===== src/rtl/dcache_linebank_if.sv =====
// Bus bundle for dcache_linebank: CPU word port, line fill/drain port and sequencer status.
// The master side belongs to the cache controller, the slave side to the data store.
interface dcache_linebank_if #(
  parameter int unsigned DATABITS      = 32,
  parameter int unsigned CACHEDATABITS = 8,
  parameter int unsigned CACHEADDRBITS = 5,
  parameter int unsigned LINEWORDBITS  = 2
);
  localparam int unsigned BANKNUM  = DATABITS / CACHEDATABITS;
  localparam int unsigned LINEBITS = CACHEADDRBITS - LINEWORDBITS;

  logic [DATABITS-1:0]      dcache_in;
  logic [CACHEADDRBITS-1:0] dcache_addr;
  logic [BANKNUM-1:0]       byteenable;
  logic                     dcache_wrreq;
  logic                     dcache_rdreq;
  logic [DATABITS-1:0]      data_out;
  logic                     data_out_valid;
  logic                     fill_start;
  logic                     drain_start;
  logic [LINEBITS-1:0]      line_index;
  logic [DATABITS-1:0]      line_in;
  logic                     line_in_valid;
  logic [DATABITS-1:0]      line_out;
  logic                     line_out_valid;
  logic                     line_out_ready;
  logic                     busy;
  logic                     done;

  modport master (
    output dcache_in, dcache_addr, byteenable, dcache_wrreq, dcache_rdreq,
           fill_start, drain_start, line_index, line_in, line_in_valid, line_out_ready,
    input  data_out, data_out_valid, line_out, line_out_valid, busy, done
  );

  modport slave (
    input  dcache_in, dcache_addr, byteenable, dcache_wrreq, dcache_rdreq,
           fill_start, drain_start, line_index, line_in, line_in_valid, line_out_ready,
    output data_out, data_out_valid, line_out, line_out_valid, busy, done
  );
endinterface


===== src/rtl/dcache_linebank.sv =====
// Byte-lane banked dcache data store with a line sequencer for whole-line fill and drain.
// CPU byte-enabled access is served only while the sequencer is idle.
module dcache_linebank #(
  parameter int unsigned DATABITS      = 32,
  parameter int unsigned CACHEDATABITS = 8,
  parameter int unsigned CACHEADDRBITS = 5,
  parameter int unsigned LINEWORDBITS  = 2
) (
  input logic              clk,
  input logic              reset_n,
  dcache_linebank_if.slave bus
);
  localparam int unsigned BANKNUM  = DATABITS / CACHEDATABITS;
  localparam int unsigned LINEBITS = CACHEADDRBITS - LINEWORDBITS;
  localparam int unsigned DEPTH    = 2 ** CACHEADDRBITS;

  typedef enum logic [1:0] {StIdle, StFill, StDrainRd, StDrainOut} state_e;

  state_e                   state_q;
  logic [LINEWORDBITS-1:0]  cnt_q;
  logic [LINEBITS-1:0]      line_q;
  logic                     done_q;
  logic                     line_out_valid_q;
  logic                     data_out_valid_q;
  logic [DATABITS-1:0]      rd_data;

  logic                     idle;
  logic                     start;
  logic                     cpu_wr;
  logic                     cpu_rd;
  logic                     fill_wr;
  logic                     bank_rd;
  logic                     cnt_last;
  logic [CACHEADDRBITS-1:0] bank_addr;
  logic [DATABITS-1:0]      wr_data;
  logic [BANKNUM-1:0]       lane_we;

  // An accepted start swallows any CPU strobe in the same cycle.
  always_comb begin
    idle      = (state_q == StIdle);
    start     = idle & (bus.fill_start | bus.drain_start);
    cpu_wr    = idle & ~start & bus.dcache_wrreq;
    cpu_rd    = idle & ~start & bus.dcache_rdreq & ~bus.dcache_wrreq;
    fill_wr   = (state_q == StFill) & bus.line_in_valid;
    bank_rd   = cpu_rd | (state_q == StDrainRd);
    cnt_last  = &cnt_q;
    bank_addr = idle ? bus.dcache_addr : {line_q, cnt_q};
    wr_data   = idle ? bus.dcache_in : bus.line_in;
    lane_we   = fill_wr ? '1 : (cpu_wr ? bus.byteenable : '0);
  end

  for (genvar b = 0; b < BANKNUM; b++) begin : g_bank
    logic [CACHEDATABITS-1:0] mem [DEPTH];
    logic [CACHEDATABITS-1:0] rd_lane_q;

    always_ff @(posedge clk) begin
      if (lane_we[b]) begin
        mem[bank_addr] <= wr_data[b*CACHEDATABITS +: CACHEDATABITS];
      end
    end

    always_ff @(posedge clk or negedge reset_n) begin
      if (!reset_n) begin
        rd_lane_q <= '0;
      end else if (bank_rd) begin
        rd_lane_q <= mem[bank_addr];
      end
    end

    assign rd_data[b*CACHEDATABITS +: CACHEDATABITS] = rd_lane_q;
  end

  always_ff @(posedge clk or negedge reset_n) begin
    if (!reset_n) begin
      state_q          <= StIdle;
      cnt_q            <= '0;
      line_q           <= '0;
      done_q           <= 1'b0;
      line_out_valid_q <= 1'b0;
      data_out_valid_q <= 1'b0;
    end else begin
      done_q           <= 1'b0;
      data_out_valid_q <= cpu_rd;
      unique case (state_q)
        StIdle: begin
          if (bus.drain_start) begin
            state_q <= StDrainRd;
            line_q  <= bus.line_index;
            cnt_q   <= '0;
          end else if (bus.fill_start) begin
            state_q <= StFill;
            line_q  <= bus.line_index;
            cnt_q   <= '0;
          end
        end
        StFill: begin
          if (bus.line_in_valid) begin
            cnt_q <= cnt_q + 1'b1;
            if (cnt_last) begin
              state_q <= StIdle;
              done_q  <= 1'b1;
            end
          end
        end
        StDrainRd: begin
          // Bank output register feeds line_out directly, so it is valid on entry.
          state_q          <= StDrainOut;
          line_out_valid_q <= 1'b1;
        end
        StDrainOut: begin
          if (bus.line_out_ready) begin
            line_out_valid_q <= 1'b0;
            if (cnt_last) begin
              state_q <= StIdle;
              done_q  <= 1'b1;
            end else begin
              cnt_q   <= cnt_q + 1'b1;
              state_q <= StDrainRd;
            end
          end
        end
        default: state_q <= StIdle;
      endcase
    end
  end

  assign bus.data_out       = rd_data;
  assign bus.data_out_valid = data_out_valid_q;
  assign bus.line_out       = rd_data;
  assign bus.line_out_valid = line_out_valid_q;
  assign bus.busy           = (state_q != StIdle);
  assign bus.done           = done_q;
endmodule

===== src/flat_wrapper.sv =====
// flat-port wrapper written by rule: the top's interface ports become plain ports
module dcache_linebank_flat 
#(
  parameter int unsigned DATABITS      = 32,
  parameter int unsigned CACHEDATABITS = 8,
  parameter int unsigned CACHEADDRBITS = 5,
  parameter int unsigned LINEWORDBITS  = 2
)
  (clk, reset_n, bus_dcache_in, bus_dcache_addr, bus_byteenable, bus_dcache_wrreq, bus_dcache_rdreq, bus_fill_start, bus_drain_start, bus_line_index, bus_line_in, bus_line_in_valid, bus_line_out_ready, bus_data_out, bus_data_out_valid, bus_line_out, bus_line_out_valid, bus_busy, bus_done);
  dcache_linebank_if #(.DATABITS(DATABITS), .CACHEDATABITS(CACHEDATABITS), .CACHEADDRBITS(CACHEADDRBITS), .LINEWORDBITS(LINEWORDBITS)) bus_i ();
  input logic clk;
  input logic reset_n;
  input wire logic [$bits(bus_i.dcache_in)-1:0] bus_dcache_in;
  input wire logic [$bits(bus_i.dcache_addr)-1:0] bus_dcache_addr;
  input wire logic [$bits(bus_i.byteenable)-1:0] bus_byteenable;
  input wire logic [$bits(bus_i.dcache_wrreq)-1:0] bus_dcache_wrreq;
  input wire logic [$bits(bus_i.dcache_rdreq)-1:0] bus_dcache_rdreq;
  input wire logic [$bits(bus_i.fill_start)-1:0] bus_fill_start;
  input wire logic [$bits(bus_i.drain_start)-1:0] bus_drain_start;
  input wire logic [$bits(bus_i.line_index)-1:0] bus_line_index;
  input wire logic [$bits(bus_i.line_in)-1:0] bus_line_in;
  input wire logic [$bits(bus_i.line_in_valid)-1:0] bus_line_in_valid;
  input wire logic [$bits(bus_i.line_out_ready)-1:0] bus_line_out_ready;
  output wire logic [$bits(bus_i.data_out)-1:0] bus_data_out;
  output wire logic [$bits(bus_i.data_out_valid)-1:0] bus_data_out_valid;
  output wire logic [$bits(bus_i.line_out)-1:0] bus_line_out;
  output wire logic [$bits(bus_i.line_out_valid)-1:0] bus_line_out_valid;
  output wire logic [$bits(bus_i.busy)-1:0] bus_busy;
  output wire logic [$bits(bus_i.done)-1:0] bus_done;
  assign bus_i.dcache_in = bus_dcache_in;
  assign bus_i.dcache_addr = bus_dcache_addr;
  assign bus_i.byteenable = bus_byteenable;
  assign bus_i.dcache_wrreq = bus_dcache_wrreq;
  assign bus_i.dcache_rdreq = bus_dcache_rdreq;
  assign bus_i.fill_start = bus_fill_start;
  assign bus_i.drain_start = bus_drain_start;
  assign bus_i.line_index = bus_line_index;
  assign bus_i.line_in = bus_line_in;
  assign bus_i.line_in_valid = bus_line_in_valid;
  assign bus_i.line_out_ready = bus_line_out_ready;
  assign bus_data_out = bus_i.data_out;
  assign bus_data_out_valid = bus_i.data_out_valid;
  assign bus_line_out = bus_i.line_out;
  assign bus_line_out_valid = bus_i.line_out_valid;
  assign bus_busy = bus_i.busy;
  assign bus_done = bus_i.done;
  dcache_linebank #(.DATABITS(DATABITS), .CACHEDATABITS(CACHEDATABITS), .CACHEADDRBITS(CACHEADDRBITS), .LINEWORDBITS(LINEWORDBITS)) u_core (.clk(clk), .reset_n(reset_n), .bus(bus_i));
endmodule

===== config.mk =====
export PLATFORM = asap7
export DESIGN_NAME = dcache_linebank_flat
export DESIGN_NICKNAME = d
export VERILOG_FILES = /design/src/rtl/dcache_linebank_if.sv /design/src/rtl/dcache_linebank.sv /design/src/flat_wrapper.sv
export SDC_FILE = /design/constraint.sdc
export NUM_CORES = 1
export LEC_CHECK = 0
export BUFFER_PORTS_ARGS = -buffer_cell BUFx2_ASAP7_75t_R
export CELL_PAD_IN_SITES_DETAIL_PLACEMENT = 0
export CELL_PAD_IN_SITES_GLOBAL_PLACEMENT = 1
export CORE_ASPECT_RATIO = 1.5
export CORE_MARGIN = 1
export CORE_UTILIZATION = 48
export CORNER = WC
export CTS_BUF_LIST = BUFx8_ASAP7_75t_R
export DETAILED_ROUTE_END_ITERATION = 16
export PLACE_DENSITY_LB_ADDON = 0.12
export SETUP_SLACK_MARGIN = 50.0
export SYNTH_ARGS = -nofsm -noshare
export SYNTH_HDL_FRONTEND = slang
export SYNTH_SLANG_ARGS = --single-unit

===== constraint.sdc =====
# times in ps, capacitances in fF
create_clock -name clk -period 670 [get_ports clk]
set_clock_uncertainty 15 [all_clocks]
set_input_delay 100.5 -clock clk [delete_from_list [all_inputs] [get_ports clk]]
set_output_delay 100.5 -clock clk [all_outputs]
set_load 1 [all_outputs]

-- Yosys cells after proc, flatten, opt, wreduce, memory -nomap -nowiden
Memory sizes are Yosys's and may differ from the RTL's. A register that Yosys moved wholly into a read port is not among the register bits.
Index checks and enable logic that the tools add are counted.
Widths: inputs -> output; s select.
- register bits: 10
- bits in latches: 0
- memory bits (writable): 1024
- ROM bits: 0
- logic and storage cells: 76
- memories kept: 4
- memory list (memory ; words ; width ; rd ports ; clocked after Yosys merged registers in ; write ports ; RTL line ; RTL):
    u_core.g_bank[0].mem ; 32 ; 8 ; 1 ; 1 ; 1 ; dcache_linebank.sv:53 ; logic [CACHEDATABITS-1:0] mem [DEPTH];
    u_core.g_bank[1].mem ; 32 ; 8 ; 1 ; 1 ; 1 ; dcache_linebank.sv:53 ;
    u_core.g_bank[2].mem ; 32 ; 8 ; 1 ; 1 ; 1 ; dcache_linebank.sv:53 ;
    u_core.g_bank[3].mem ; 32 ; 8 ; 1 ; 1 ; 1 ; dcache_linebank.sv:53 ;
- add/sub/neg operators: 1
- $mul: 0
- div/mod/pow operators: 0
- magnitude comparators: 0
- equal/unequal tests: 8
- shift operators: 0
- muxes and demuxes: 33
- bitwise operators: 10
- reductions and logical operators: 14
- operator list (operator ; count):
    $mux 32 ; 1
    $mux 2 ; 11
    $mux 1 ; 12
    $mux 4 ; 2
    $pmux 2 s4 ; 1
    $and 1x1->1 ; 6
    $mux 3 ; 2
    $ne 2x2->1 const B ; 3
    $pmux 2 s3 ; 1
    $reduce_and 2->1 ; 3
    $reduce_bool 2->1 ; 3
    $mux 5 ; 1
    $reduce_and 5->1 ; 1
    $eq 2x2->1 const B ; 2
    $logic_not 1->1 ; 4
    $pmux 1 s2 ; 2
    $reduce_and 4->1 ; 1
    $ne 3x3->1 const B ; 1
    $reduce_bool 3->1 ; 1
    $add 2x1->2 const B ; 1
    $eq 2x1->1 const B ; 1
    $logic_not 2->1 ; 1
    $ne 2x1->1 const B ; 1
    $not 1->1 ; 2
    $or 1x1->1 ; 2

-- Depth between registers and ports, before layout
Gate-level depths: netlist (run 1).
- depth in word-level cells: 9
- depth in mapped cells: 13

-- Worst setup path before layout (run 1)
OpenSTA, ideal clock, no wires.
- path kind: register to register
- from: register u_core.state_q[0]
- to: memory u_core.g_bank[2].mem[3][6]
- library setup time: 28.3 ps
- data arrival time: 549.4 ps
- data required time: 626.7 ps
- path slack: 77.2 ps
- cell stages (with the launch flop): 13
- buffers on the path: 6
- clock period less this slack: 592.8 ps
- cell sequence: DFFASRHQNx1 AND2x4 INVx3 BUFx6f AOI21x1 BUFx3 BUFx3 BUFx2 OR3x1 BUFx3 BUFx3 NAND2x1 OA21x2
- cells in the longest elaborated chain, start to end: 9
- ends and longest elaborated chain (element ; RTL line ; RTL):
    start, declared ; dcache_linebank.sv:19 ; state_e state_q;
    start signal, assigned ; dcache_linebank.sv:75 ; state_q <= StIdle;
    start signal, assigned ; dcache_linebank.sv:87 ; state_q <= StDrainRd;
    start signal, assigned ; dcache_linebank.sv:91 ; state_q <= StFill;
    $logic_not 2->1 ; dcache_linebank.sv:40 ; idle = (state_q == StIdle);
    $and 1x1->1 ; dcache_linebank.sv:41 ; start = idle & (bus.fill_start | bus.drain_start);
    $not 1->1 ; dcache_linebank.sv:42 ; cpu_wr = idle & ~start & bus.dcache_wrreq;
    $and 1x1->1 (2 in series) ; dcache_linebank.sv:42 ;
    $mux 4 (2 in series) ; dcache_linebank.sv:49 ; lane_we = fill_wr ? '1 : (cpu_wr ? bus.byteenable : '0);
    $mux 1 ; dcache_linebank.sv:57 ; if (lane_we[b]) begin
    $mux 1 (implied by the code) ; dcache_linebank.sv:58 ; mem[bank_addr] <= wr_data[b*CACHEDATABITS +: CACHEDATABITS];
    end, declared ; dcache_linebank.sv:53 ;
Parallel ways exist; a longest one is shown, timed or not.

-- Final worst setup path (run 1)
- from: register u_core.state_q[0]
- to: register u_core.g_bank[3].rd_lane_q[7] (read register of u_core.g_bank[3].mem)
- cells in the longest elaborated chain, start to end: 7
- ends and longest elaborated chain (element ; RTL line ; RTL):
    $logic_not 2->1 ; dcache_linebank.sv:40 ;
    $and 1x1->1 ; dcache_linebank.sv:41 ;
    $not 1->1 ; dcache_linebank.sv:43 ; cpu_rd = idle & ~start & bus.dcache_rdreq & ~bus.dcache_wrreq;
    $and 1x1->1 (3 in series) ; dcache_linebank.sv:43 ;
    $or 1x1->1 ; dcache_linebank.sv:45 ; bank_rd = cpu_rd | (state_q == StDrainRd);
    end, declared ; dcache_linebank.sv:54 ; logic [CACHEDATABITS-1:0] rd_lane_q;
Parallel ways exist; a longest one is shown, timed or not.
A chain may end at the register's enable or synchronous reset.

==> flow_summary.yaml, run 1 <==
run_status:
  outcome: "complete, no violations"
worst_setup_path:
  critPathKind: "flip-flop to flip-flop"
  critPathMaxFanout: 17
  cpLargestDelayFamily: "simple AND/OR/NAND/NOR gates"
  required_ps: 795
  crit_start: "u_core.state_q[0]"
  crit_buf_inv: 3
  crit_chain: "AND2x4, BUFx3, AND3x2, NOR2x2, BUFx6f, BUFx10, OAI22x1, OA21x2, OR5x1, OA31x2"
  worstReg2RegStart: "u_core.state_q[0]"
  startpoint_type: "flip-flop"
  slowest_stage: "DFFASRHQNx1"
  slowest_delay_ps: 112
  critPathCaptureType: "flip-flop"
  worstPathArrival_ps: 761
timing:
  fmax_mhz: 1572
  tns_ps: 0
  max_slew_margin: 0.2375
  finalCriticalPeriod_ps: 636.1
  hold_viol: 0
  drv_slew: 0
  rsz0062_at_grt: "yes"
  finalCritPeriodShare: 0.9494
  finalSetupViolations: 0
  tightest_slew_ps: 244.0
clocking:
  clockBufferDepth: 3
  cts_max_level: 4
  clock_sinks: 1066
  clk-insertion-delay-late_ps: 153
  clk_transition_reported_paths_ps: 23
  cts_root_buf: "BUFx8"
  cts_tree: "built"
  cts_made_buffers: 130
detailed_routing:
  ant_nets: 0
  dr.pass1.iters: 4
  drt_drc_violations_left: 0
  routed-wl-m3_um: 9320
  m4WireLength_um: 1240
  drt-wirelength-per-cell_um: 3.058
  drtIter0Drc: 666
  wirelength_um: 18020
  wirelength_m2_um: 7120
  vias: 47900
  routed_via_density: 8.127
place:
  place_congestion: 0.5720
  post-place-cells: 5605
  port_buffers: 151
  dp_hpwl_um: 11240
cells_and_area:
  finalNonFillerCells: 5893
  fillerInstances: 7637
  num_antenna_cells: 0
  layout-drive-gt1-share: 0.4126
  syn_to_final_growth_pct: 7.080
  fin_nets: 5451
yosys:
  ys_ff_latch: 1066
  synth_ff_type: "DFFHQNx1"
  yosysTopAreaCellShare: 0.4157
  synth_top_area_cell: "DFFHQNx1"
  ys_warn_count: 1
  ys_seq_area_frac: 0.4379
  netlist-cell-type-count: 32
  ys_async_sr_fraction: 0.03940
  yosysMostFrequentCell: "OA21x2"
  synth.area.top_cells: "DFFHQNx1 (42%), OA21x2 (19%), NAND2x1 (13%)"
  syn_area_per_cell_um2: 0.1361
  netlist_instances: 5277
  ys_top_cells_by_count: "OA21x2 (1345), NAND2x1 (1094), DFFHQNx1 (1024)"
  syn-cell-area_um2: 718.3
floorplan:
  core_area_um2: 1490
  die_w_um: 33.59
  ioPinCount: 152
  die_area_um2: 1658
  rows: 175
  die_h_um: 49.38
  initial_core_util: 0.4821
pwr:
  ir_drop_v: 0.004677
  leakage_uw: 10.00
  powerDensity_nw_per_um2: 9763
global_routing:
  grt_max_degree: 41
  grt_pass1_wl_um: 25870
  grt_pass1_vias: 41770
  grt_overflow: 0
  track_usage: 0.1272
min_path:
  min_from: "bus_dcache_wrreq"
  min_path_type: "input pin to flip-flop"
flow_run:
  drv_cap: 0
worst min-delay path, stage by stage:
cell and delay [ps]:
BUFx2 21, INVx1 9, AND3x1 25, BUFx2 30, AND2x2 28
sequential cells by signal, indices dropped and copies added, names as in the netlist:
register                   cells
u_core.g_bank.rd_lane_q       32
u_core.cnt_q                   2
u_core.line_q                  3
u_core.bus.data_out_valid      1
u_core.g_bank.mem           1024
u_core.bus.done                1
u_core.state_q                 2
u_core.bus.line_out_valid      1
layout make-up:
cell class                      instances  area, µm²  share of cell area
Inverter                              240      10.56             0.01372
Tie cell                               42      1.837            0.002388
Clock inverter                         55      2.537            0.003298
Sequential cell                      1066      314.5              0.4089
Tap cell                              438      12.77             0.01660
Clock buffer                          165      28.87             0.03753
Multi-Input combinational cell       3379      347.0              0.4512
Timing Repair Buffer                  508      51.07             0.06640
layer usage:
layer	vias to the layer above	GRT usage	part of all wire
M7	-	0	0
M1	18010	-	-
M4	257	0.02375	0.069
M2	27560	0.2959	0.40
M5	0	0.02232	0.019
M6	0	0	0
M3	2064	0.2745	0.52
timing repair:
action,4_1_cts,5_1_grt
cloned,7,5
endpoints found under the hold margin,33,2
pin swaps,23,31
hold buffers,15,1
setup endpoints to repair,584,572
setup buffers,31,9
report_power, final:
part           switching (µW)  internal [µW]  total, µW
clock network             524            662       1190
registers                 422           2510       2930
logic                    1580           1800       3390
total                    2530           4970       7510
stage by stage:
step / utilization / total power [µW] / area (µm²) / hold WS, ps / setup slack, ps
2_1_floorplan: - / 5641 / 720.1 / 57.25 / 77.24
3_3_place_gp: 0.4873 / 6215 / 726.0 / 81.26 / -1.670
3_5_place_dp: 0.4873 / 6223 / 726.0 / 81.55 / -4.873
4_1_cts: 0.5140 / 7490 / 765.9 / 0.6054 / 35.95
5_1_grt: 0.5162 / 7748 / 769.2 / 7.484 / 27.13
6_report: 0.5162 / 7510 / 769.2 / 23.72 / 33.91
cells in the final DEF (no fill, tap or decap), types with 74 or more instances in the layout:
| master | Yosys | layout |
|---|---|---|
| BUFx8 | 0 | 165 |
| NAND2x1 | 1094 | 1093 |
| OA21x2 | 1345 | 1345 |
| INVx1 | 239 | 287 |
| BUFx2 | 379 | 253 |
| BUFx3 | 184 | 119 |
| NOR2x1 | 77 | 74 |
| OR3x1 | 132 | 132 |
| BUFx6f | 15 | 81 |
| DFFHQNx1 | 1024 | 1024 |
| OAI22x1 | 256 | 256 |
| OA22x2 | 128 | 128 |
final timing paths:
| kind | end | depth (start not counted) | slack (ps) |
|---|---|---|---|
| min in group asynchronous | u_core.cnt_q[0] | 5 | 33 |
| hold reg to reg | u_core.g_bank[3].mem[5][0] | 2 | 83 |
| hold / removal | u_core.bus.data_out_valid | 5 | 24 |
| setup reg to reg | u_core.g_bank[3].rd_lane_q[7] | 10 | 34 |
| setup / recovery | u_core.g_bank[3].rd_lane_q[7] | 10 | 34 |
| max in group asynchronous | u_core.g_bank[3].rd_lane_q[2] | 5 | 534 |
kinds of logic after synthesis:
| group | synth area share |
|---|---|
| AOI/OAI and AO/OA | 0.2991 |
| buffers and inverters | 0.08149 |
| DFF | 0.4379 |
| other | 0.00006089 |
| and+or+nand+nor | 0.1815 |
Power figures use the tool's default switching activity.
==> run 2, diff against run 1 <==
--- a/config.mk
+++ b/config.mk
@@ -10,7 +10,7 @@
 export CELL_PAD_IN_SITES_GLOBAL_PLACEMENT = 1
 export CORE_ASPECT_RATIO = 1.5
 export CORE_MARGIN = 1
-export CORE_UTILIZATION = 48
+export CORE_UTILIZATION = 40
 export CORNER = WC
 export CTS_BUF_LIST = BUFx8_ASAP7_75t_R
 export DETAILED_ROUTE_END_ITERATION = 16
@@ -19,3 +19,4 @@
 export SYNTH_ARGS = -nofsm -noshare
 export SYNTH_HDL_FRONTEND = slang
 export SYNTH_SLANG_ARGS = --single-unit
+export TNS_END_PERCENT = 1
==> run 2 against run 1 <==
  * Clock-buffer cell count up 7
  * First-iteration DRC count down 3.5%
  * Via count up 0.58%
  * Combinational power about the same
  * Worst setup slack better by 0.36 ps
  * Sequential power about the same
  * Die area up 19%
  * Fmax about the same
  * Wire length up 7.1%
  * Final cell count up 1.2%
  * Power up 0.92%
  * Critical path type unchanged
==> flow_summary.yaml, run 2 (synthesis results as in run 1) <==
place:
  dp_hpwl_um: 12200
  pre_cts_ws_ps: 15.60
  port_buffers: 151
  placed_area_um2: 729.1
  place_congestion: 0.5648
worst_setup_path:
  worstReg2RegStart: "u_core.state_q[1]"
  r2r_end: "u_core.g_bank[2].rd_lane_q[7]"
  critPathKind: "flip-flop to flip-flop"
  rrSetupSlack_ps: 34
  r2r_cells: 12
  required_ps: 773
  startpoint_type: "flip-flop"
  critPathMaxFanout: 17
  critPathCaptureType: "flip-flop"
  worstPathArrival_ps: 739
floorplan:
  initial_core_util: 0.4030
  die_w_um: 36.60
  rows: 191
  die_area_um2: 1973
  core_area_um2: 1782
  ioPinCount: 152
  die_h_um: 53.90
detailed_routing:
  ant_nets: 0
  vias: 48170
  drt_drc_violations_left: 0
  drt-wirelength-per-cell_um: 3.235
  drtIter0Drc: 643
  routed_via_density: 8.076
  wirelength_um: 19290
  dr.pass1.iters: 5
flow_run:
  drv_cap: 0
global_routing:
  grt_pass1_vias: 41830
  grt-busiest-layer: "M2"
  grtUsagem3: 0.2477
  grt_overflow: 0
  grt_max_degree: 52
  grt_pass1_wl_um: 27190
  track_usage: 0.1132
  m4_usage: 0.02096
  m2_usage: 0.2579
clocking:
  cts_tree: "built"
  clockBufferDepth: 3
  cts_root_buf: "BUFx8"
  cts_max_level: 4
  clk-insertion-delay-late_ps: 152
  clock_sinks: 1066
  cts_made_buffers: 132
  clk_transition_reported_paths_ps: 23
cells_and_area:
  fin_nets: 5482
  layout_common_cells: "OA21x2 (1345), NAND2x1 (1094), DFFHQNx1 (1024)"
  syn_to_final_growth_pct: 7.731
  largest_reg_flops: 1024
  fillerInstances: 8746
  top_register: "u_core.g_bank.mem"
  layout_commonest_cell: "OA21x2"
  layout-drive-gt1-share: 0.4172
  reg.largest.list: "u_core.g_bank.mem (1024), u_core.g_bank.rd_lane_q (32), u_core.line_q (3)"
  finalInstanceArea_um2: 773.9
  num_antenna_cells: 0
min_path:
  min_from: "bus_dcache_wrreq"
  hold-path-endpoint: "u_core.bus.data_out_valid"
  min_path_cells: 4
  min_path_type: "input pin to flip-flop"
timing:
  hold_viol: 0
  fmax_mhz: 1573
  hold_slack_ps: 16.16
  finalSetupViolations: 0
  rsz0062_at_grt: "yes"
  tightest_slew_ps: 289.7
  drv_slew: 0
  max_slew_margin: 0.09482
  finalCriticalPeriod_ps: 635.7
  finalCritPeriodShare: 0.9489
  tns_ps: 0
  fin_ws_ps: 34.27
pwr:
  ir_drop_v: 0.004173
  leakage_uw: 10.05
  powerDensity_nw_per_um2: 9793
run_status:
  outcome: "complete, no violations"
run 2: cell types whose count changed in the layout (fill, tap and decap cells not counted), moves of 3 or more:
cell / before / now
AO21x2: 33 / 30
BUFx6f: 81 / 74
BUFx8: 165 / 172
BUFx2: 253 / 282
INVx1: 287 / 280
BUFx3: 119 / 114
NAND2x2: 9 / 5
BUFx12f: 19 / 25
BUFx5: 10 / 17
BUFx4: 2 / 10
run 2: metrics by stage:
step	power (µW)	instances	utilization
detailed placement	6262	5668	0.4091
floorplan	5641	5318	-
CTS	7521	5921	0.4300
global route	7837	5965	0.4342
finish	7579	5965	0.4342
global placement	6262	5668	0.4091
run 2: final cells by class:
type / instances / area, µm² / share of cell area
Tap cell: 478 / 13.94 / 0.01801
Multi-Input combinational cell: 3374 / 346.4 / 0.4477
Timing Repair Buffer: 542 / 54.09 / 0.06990
Sequential cell: 1066 / 314.5 / 0.4064
Clock buffer: 172 / 30.09 / 0.03889
Tie cell: 42 / 1.837 / 0.002374
Clock inverter: 51 / 2.420 / 0.003128
Inverter: 240 / 10.53 / 0.01360
run 2: worst max-delay path by stage:
stage	from	to	cells after the start
after floorplan	u_core.state_q[0]	u_core.g_bank[2].mem[3][6]	12
after global placement	u_core.state_q[0]	u_core.g_bank[3].rd_lane_q[0]	10
after detailed placement	u_core.state_q[0]	u_core.g_bank[3].rd_lane_q[0]	10
after CTS	u_core.state_q[1]	u_core.g_bank[3].rd_lane_q[0]	10
after global routing	u_core.state_q[1]	u_core.g_bank[2].rd_lane_q[7]	12
final	u_core.state_q[1]	u_core.g_bank[2].rd_lane_q[7]	12
run 2: routing by layer:
layer  vias up  wire length [µm]
M7           -                 0
M6           0                 0
M5           2               403
M4         278              1113
M3        1955             10050
M2       27870              7726
M1       18070                 -
run 2: power breakdown:
| group | switching [µW] | internal [µW] |
|---|---|---|
| registers | 423 | 2510 |
| logic | 1590 | 1820 |
| clock network | 533 | 688 |
run 2: timing repair:
action                                  CTS  global route
hold buffers                             14             0
gates cloned                              3             9
endpoints found under the hold margin    35             0
endpoints found under the setup margin  425           798
setup buffers                            13            35
pin swaps                                 3            10
run 2: critical path: stages, from the launching register on:
cell         delay, ps
DFFASRHQNx1         99
AND2x4              43
INVx3               24
BUFx6f              37
AND3x2              57
NOR2x2              26
BUFx10              47
BUFx6f              38
BUFx6f              37
OA22x2              45
AO21x1              41
NAND2x1             34
OA31x2              46
==> run 3, diff against run 2 <==
==> constraint.sdc (replaced) <==
# times in ps, capacitances in fF
create_clock -name clk -period 790 [get_ports clk]
set_clock_uncertainty 15 [all_clocks]
set_input_delay 118.5 -clock clk [delete_from_list [all_inputs] [get_ports clk]]
set_output_delay 118.5 -clock clk [all_outputs]
set_load 1 [all_outputs]
==> run 3 against run 2 <==
  * Worst setup slack improved by 0.91 ps
  * Sequential share of layout area rose by 1.6 points
  * Clock power fell by 15%
  * Design area fell by 3.7%
  * Core utilization fell by 1.6 points
  * Global-route usage fell by 0.28 points
  * Via count fell by 1.4%
  * Fmax fell by 16%
  * Worst hold slack improved by 11 ps
  * Power fell by 17%
  * Combinational power fell by 20%
==> flow_summary.yaml, run 3 (synthesis results as in run 1) <==
run_status:
  outcome: "complete, no violations"
timing:
  drv_slew: 0
  max_slew_margin: 0.07165
  hold_viol: 0
  tightest_slew_ps: 297.1
  tns_ps: 0
  rsz0062_at_grt: "yes"
  finalCritPeriodShare: 0.9555
  finalSetupViolations: 0
  finalCriticalPeriod_ps: 754.8
  fmax_mhz: 1325
floorplan:
  core_area_um2: 1782
  die_h_um: 53.90
  ioPinCount: 152
  die_area_um2: 1973
  rows: 191
  initial_core_util: 0.4030
  die_w_um: 36.60
worst_setup_path:
  critPathMaxFanout: 19
  critPathCaptureType: "flip-flop"
  rrSetupSlack_ps: 35
  startpoint_type: "flip-flop"
  required_ps: 916
  critPathKind: "flip-flop to flip-flop"
  slowest_stage: "OR3x1"
  worstReg2RegStart: "u_core.state_q[1]"
  crit_buf_inv: 2
  worstPathArrival_ps: 881
  r2r_end: "u_core.g_bank[0].mem[17][7]"
  cpLargestDelayFamily: "simple AND/OR/NAND/NOR gates"
  crit_chain: "AND2x4, INVx3, NOR2x1, AO21x1, NAND2x1, BUFx6f, OR3x1, OA21x2"
  r2r_cells: 8
  slowest_delay_ps: 123
detailed_routing:
  dr.pass1.iters: 4
  vias: 47500
  drtIter0Drc: 770
  wirelength_um: 18830
  drt_drc_violations_left: 0
  drt-wirelength-per-cell_um: 3.282
  ant_nets: 0
  routed_via_density: 8.280
place:
  port_buffers: 151
  dp_hpwl_um: 11680
  place_congestion: 0.5552
cells_and_area:
  reg.largest.list: "u_core.g_bank.mem (1024), u_core.g_bank.rd_lane_q (32), u_core.line_q (3)"
  syn_to_final_growth_pct: 3.727
  fin_nets: 5257
  top_register: "u_core.g_bank.mem"
  num_antenna_cells: 0
  largest_reg_flops: 1024
  layout_common_cells: "OA21x2 (1345), NAND2x1 (1095), DFFHQNx1 (1024)"
  layout-drive-gt1-share: 0.3883
  layout_commonest_cell: "OA21x2"
clocking:
  clock_sinks: 1066
  cts_made_buffers: 142
  cts_tree: "built"
  cts_max_level: 4
  clk_transition_reported_paths_ps: 21
  clockBufferDepth: 4
  clk-insertion-delay-late_ps: 168
  cts_root_buf: "BUFx8"
global_routing:
  grt_max_degree: 65
  grt_pass1_wl_um: 26760
  grt_pass1_vias: 41130
  track_usage: 0.1104
  grt_overflow: 0
pwr:
  p_switching_uw: 2109
  switching_share: 0.3372
  leakage_uw: 9.346
  p_seq_frac: 0.398
  ir_drop_v: 0.003128
  power.internal_uw: 4135
  clkPwrFrac: 0.167
  p_comb_frac: 0.435
  powerDensity_nw_per_um2: 8393
  p_total_uw: 6253
min_path:
  hold-path-endpoint: "u_core.state_q[0]"
  min_path_type: "input pin to flip-flop"
  min_path_cells: 4
  min_from: "bus_line_in_valid"
flow_run:
  drv_cap: 0
-- run 3: cell types whose count changed in the layout (fill, tap and decap cells not counted), sizes merged --
cell   before   now
BUF       714   479
INV       291   297
NAND2    1099  1100
-- run 3: routing by layer --
metal | global-route usage | vias up | routed length (µm)
M5 | 0.01800 | 2 | 367
M4 | 0.02269 | 284 | 1173
M3 | 0.2389 | 1986 | 9641
M1 | - | 17620 | -
M2 | 0.2543 | 27620 | 7646
M7 | 0 | - | 0
M6 | 0 | 0 | 0
-- run 3: final cells by class --
| cell class | count | area [µm²] |
|---|---|---|
| clock buffer | 173 | 30.27 |
| sequential | 1066 | 314.5 |
| fill | 8648 | 1037 |
| timing repair buffer | 306 | 25.63 |
| tap | 478 | 13.94 |
| clock inverter | 57 | 2.595 |
| multi-input combinational | 3375 | 345.8 |
| tie | 42 | 1.837 |
| inverter | 240 | 10.53 |
-- run 3: how the worst max path moves through the flow --
| stage | start | to | slack (ps) | cells past startpoint |
|---|---|---|---|---|
| after floorplan | u_core.state_q[0] | u_core.g_bank[2].mem[3][6] | 197 | 12 |
| after global placement | u_core.state_q[1] | u_core.g_bank[2].rd_lane_q[4] | 49 | 9 |
| after detailed placement | u_core.state_q[1] | u_core.g_bank[0].mem[10][0] | 34 | 9 |
| after CTS | u_core.state_q[1] | u_core.g_bank[0].mem[11][2] | 32 | 9 |
| after global routing | u_core.state_q[1] | u_core.g_bank[0].mem[17][7] | 8 | 8 |
| final | u_core.state_q[1] | u_core.g_bank[0].mem[17][7] | 35 | 8 |
-- run 3: power groups by stage --
| stage | sequential [µW] | combinational (µW) | clock [µW] |
|---|---|---|---|
| 5_1_grt | 2520 | 2850 | 1100 |
| 6_report | 2490 | 2720 | 1040 |
| 4_1_cts | 2490 | 2730 | 1060 |
| 2_1_floorplan | 2490 | 2300 | 0 |
| 3_3_place_gp | 2540 | 2710 | 0 |
| 3_5_place_dp | 2530 | 2710 | 0 |
-- run 3: what timing repair did --
action	4_1_cts	5_1_grt
endpoints found under the setup margin	157	502
endpoints found under the hold margin	32	1
setup buffers	0	1
cloned	0	1
pin swaps	0	1
hold buffers	14	1
-- run 3: metrics by stage --
| stage | cell area [µm²] | setup slack (ps) | hold slack [ps] | util | cells |
|---|---|---|---|---|---|
| floorplan | 720.1 | 197.2 | 75.25 | - | 5318 |
| global placement | 710.8 | 48.77 | 81.57 | 0.3988 | 5490 |
| detailed placement | 710.8 | 34.48 | 81.64 | 0.3988 | 5490 |
| CTS | 744.8 | 31.74 | 0.1516 | 0.4179 | 5734 |
| global route | 745.1 | 8.098 | 10.89 | 0.4181 | 5737 |
| finish | 745.1 | 35.18 | 27.22 | 0.4181 | 5737 |
-- run 3: tightest hold or removal path: stages --
cell	delay [ps]
BUFx2	24
NAND2x1	16
AO21x1	36
OA21x2	37
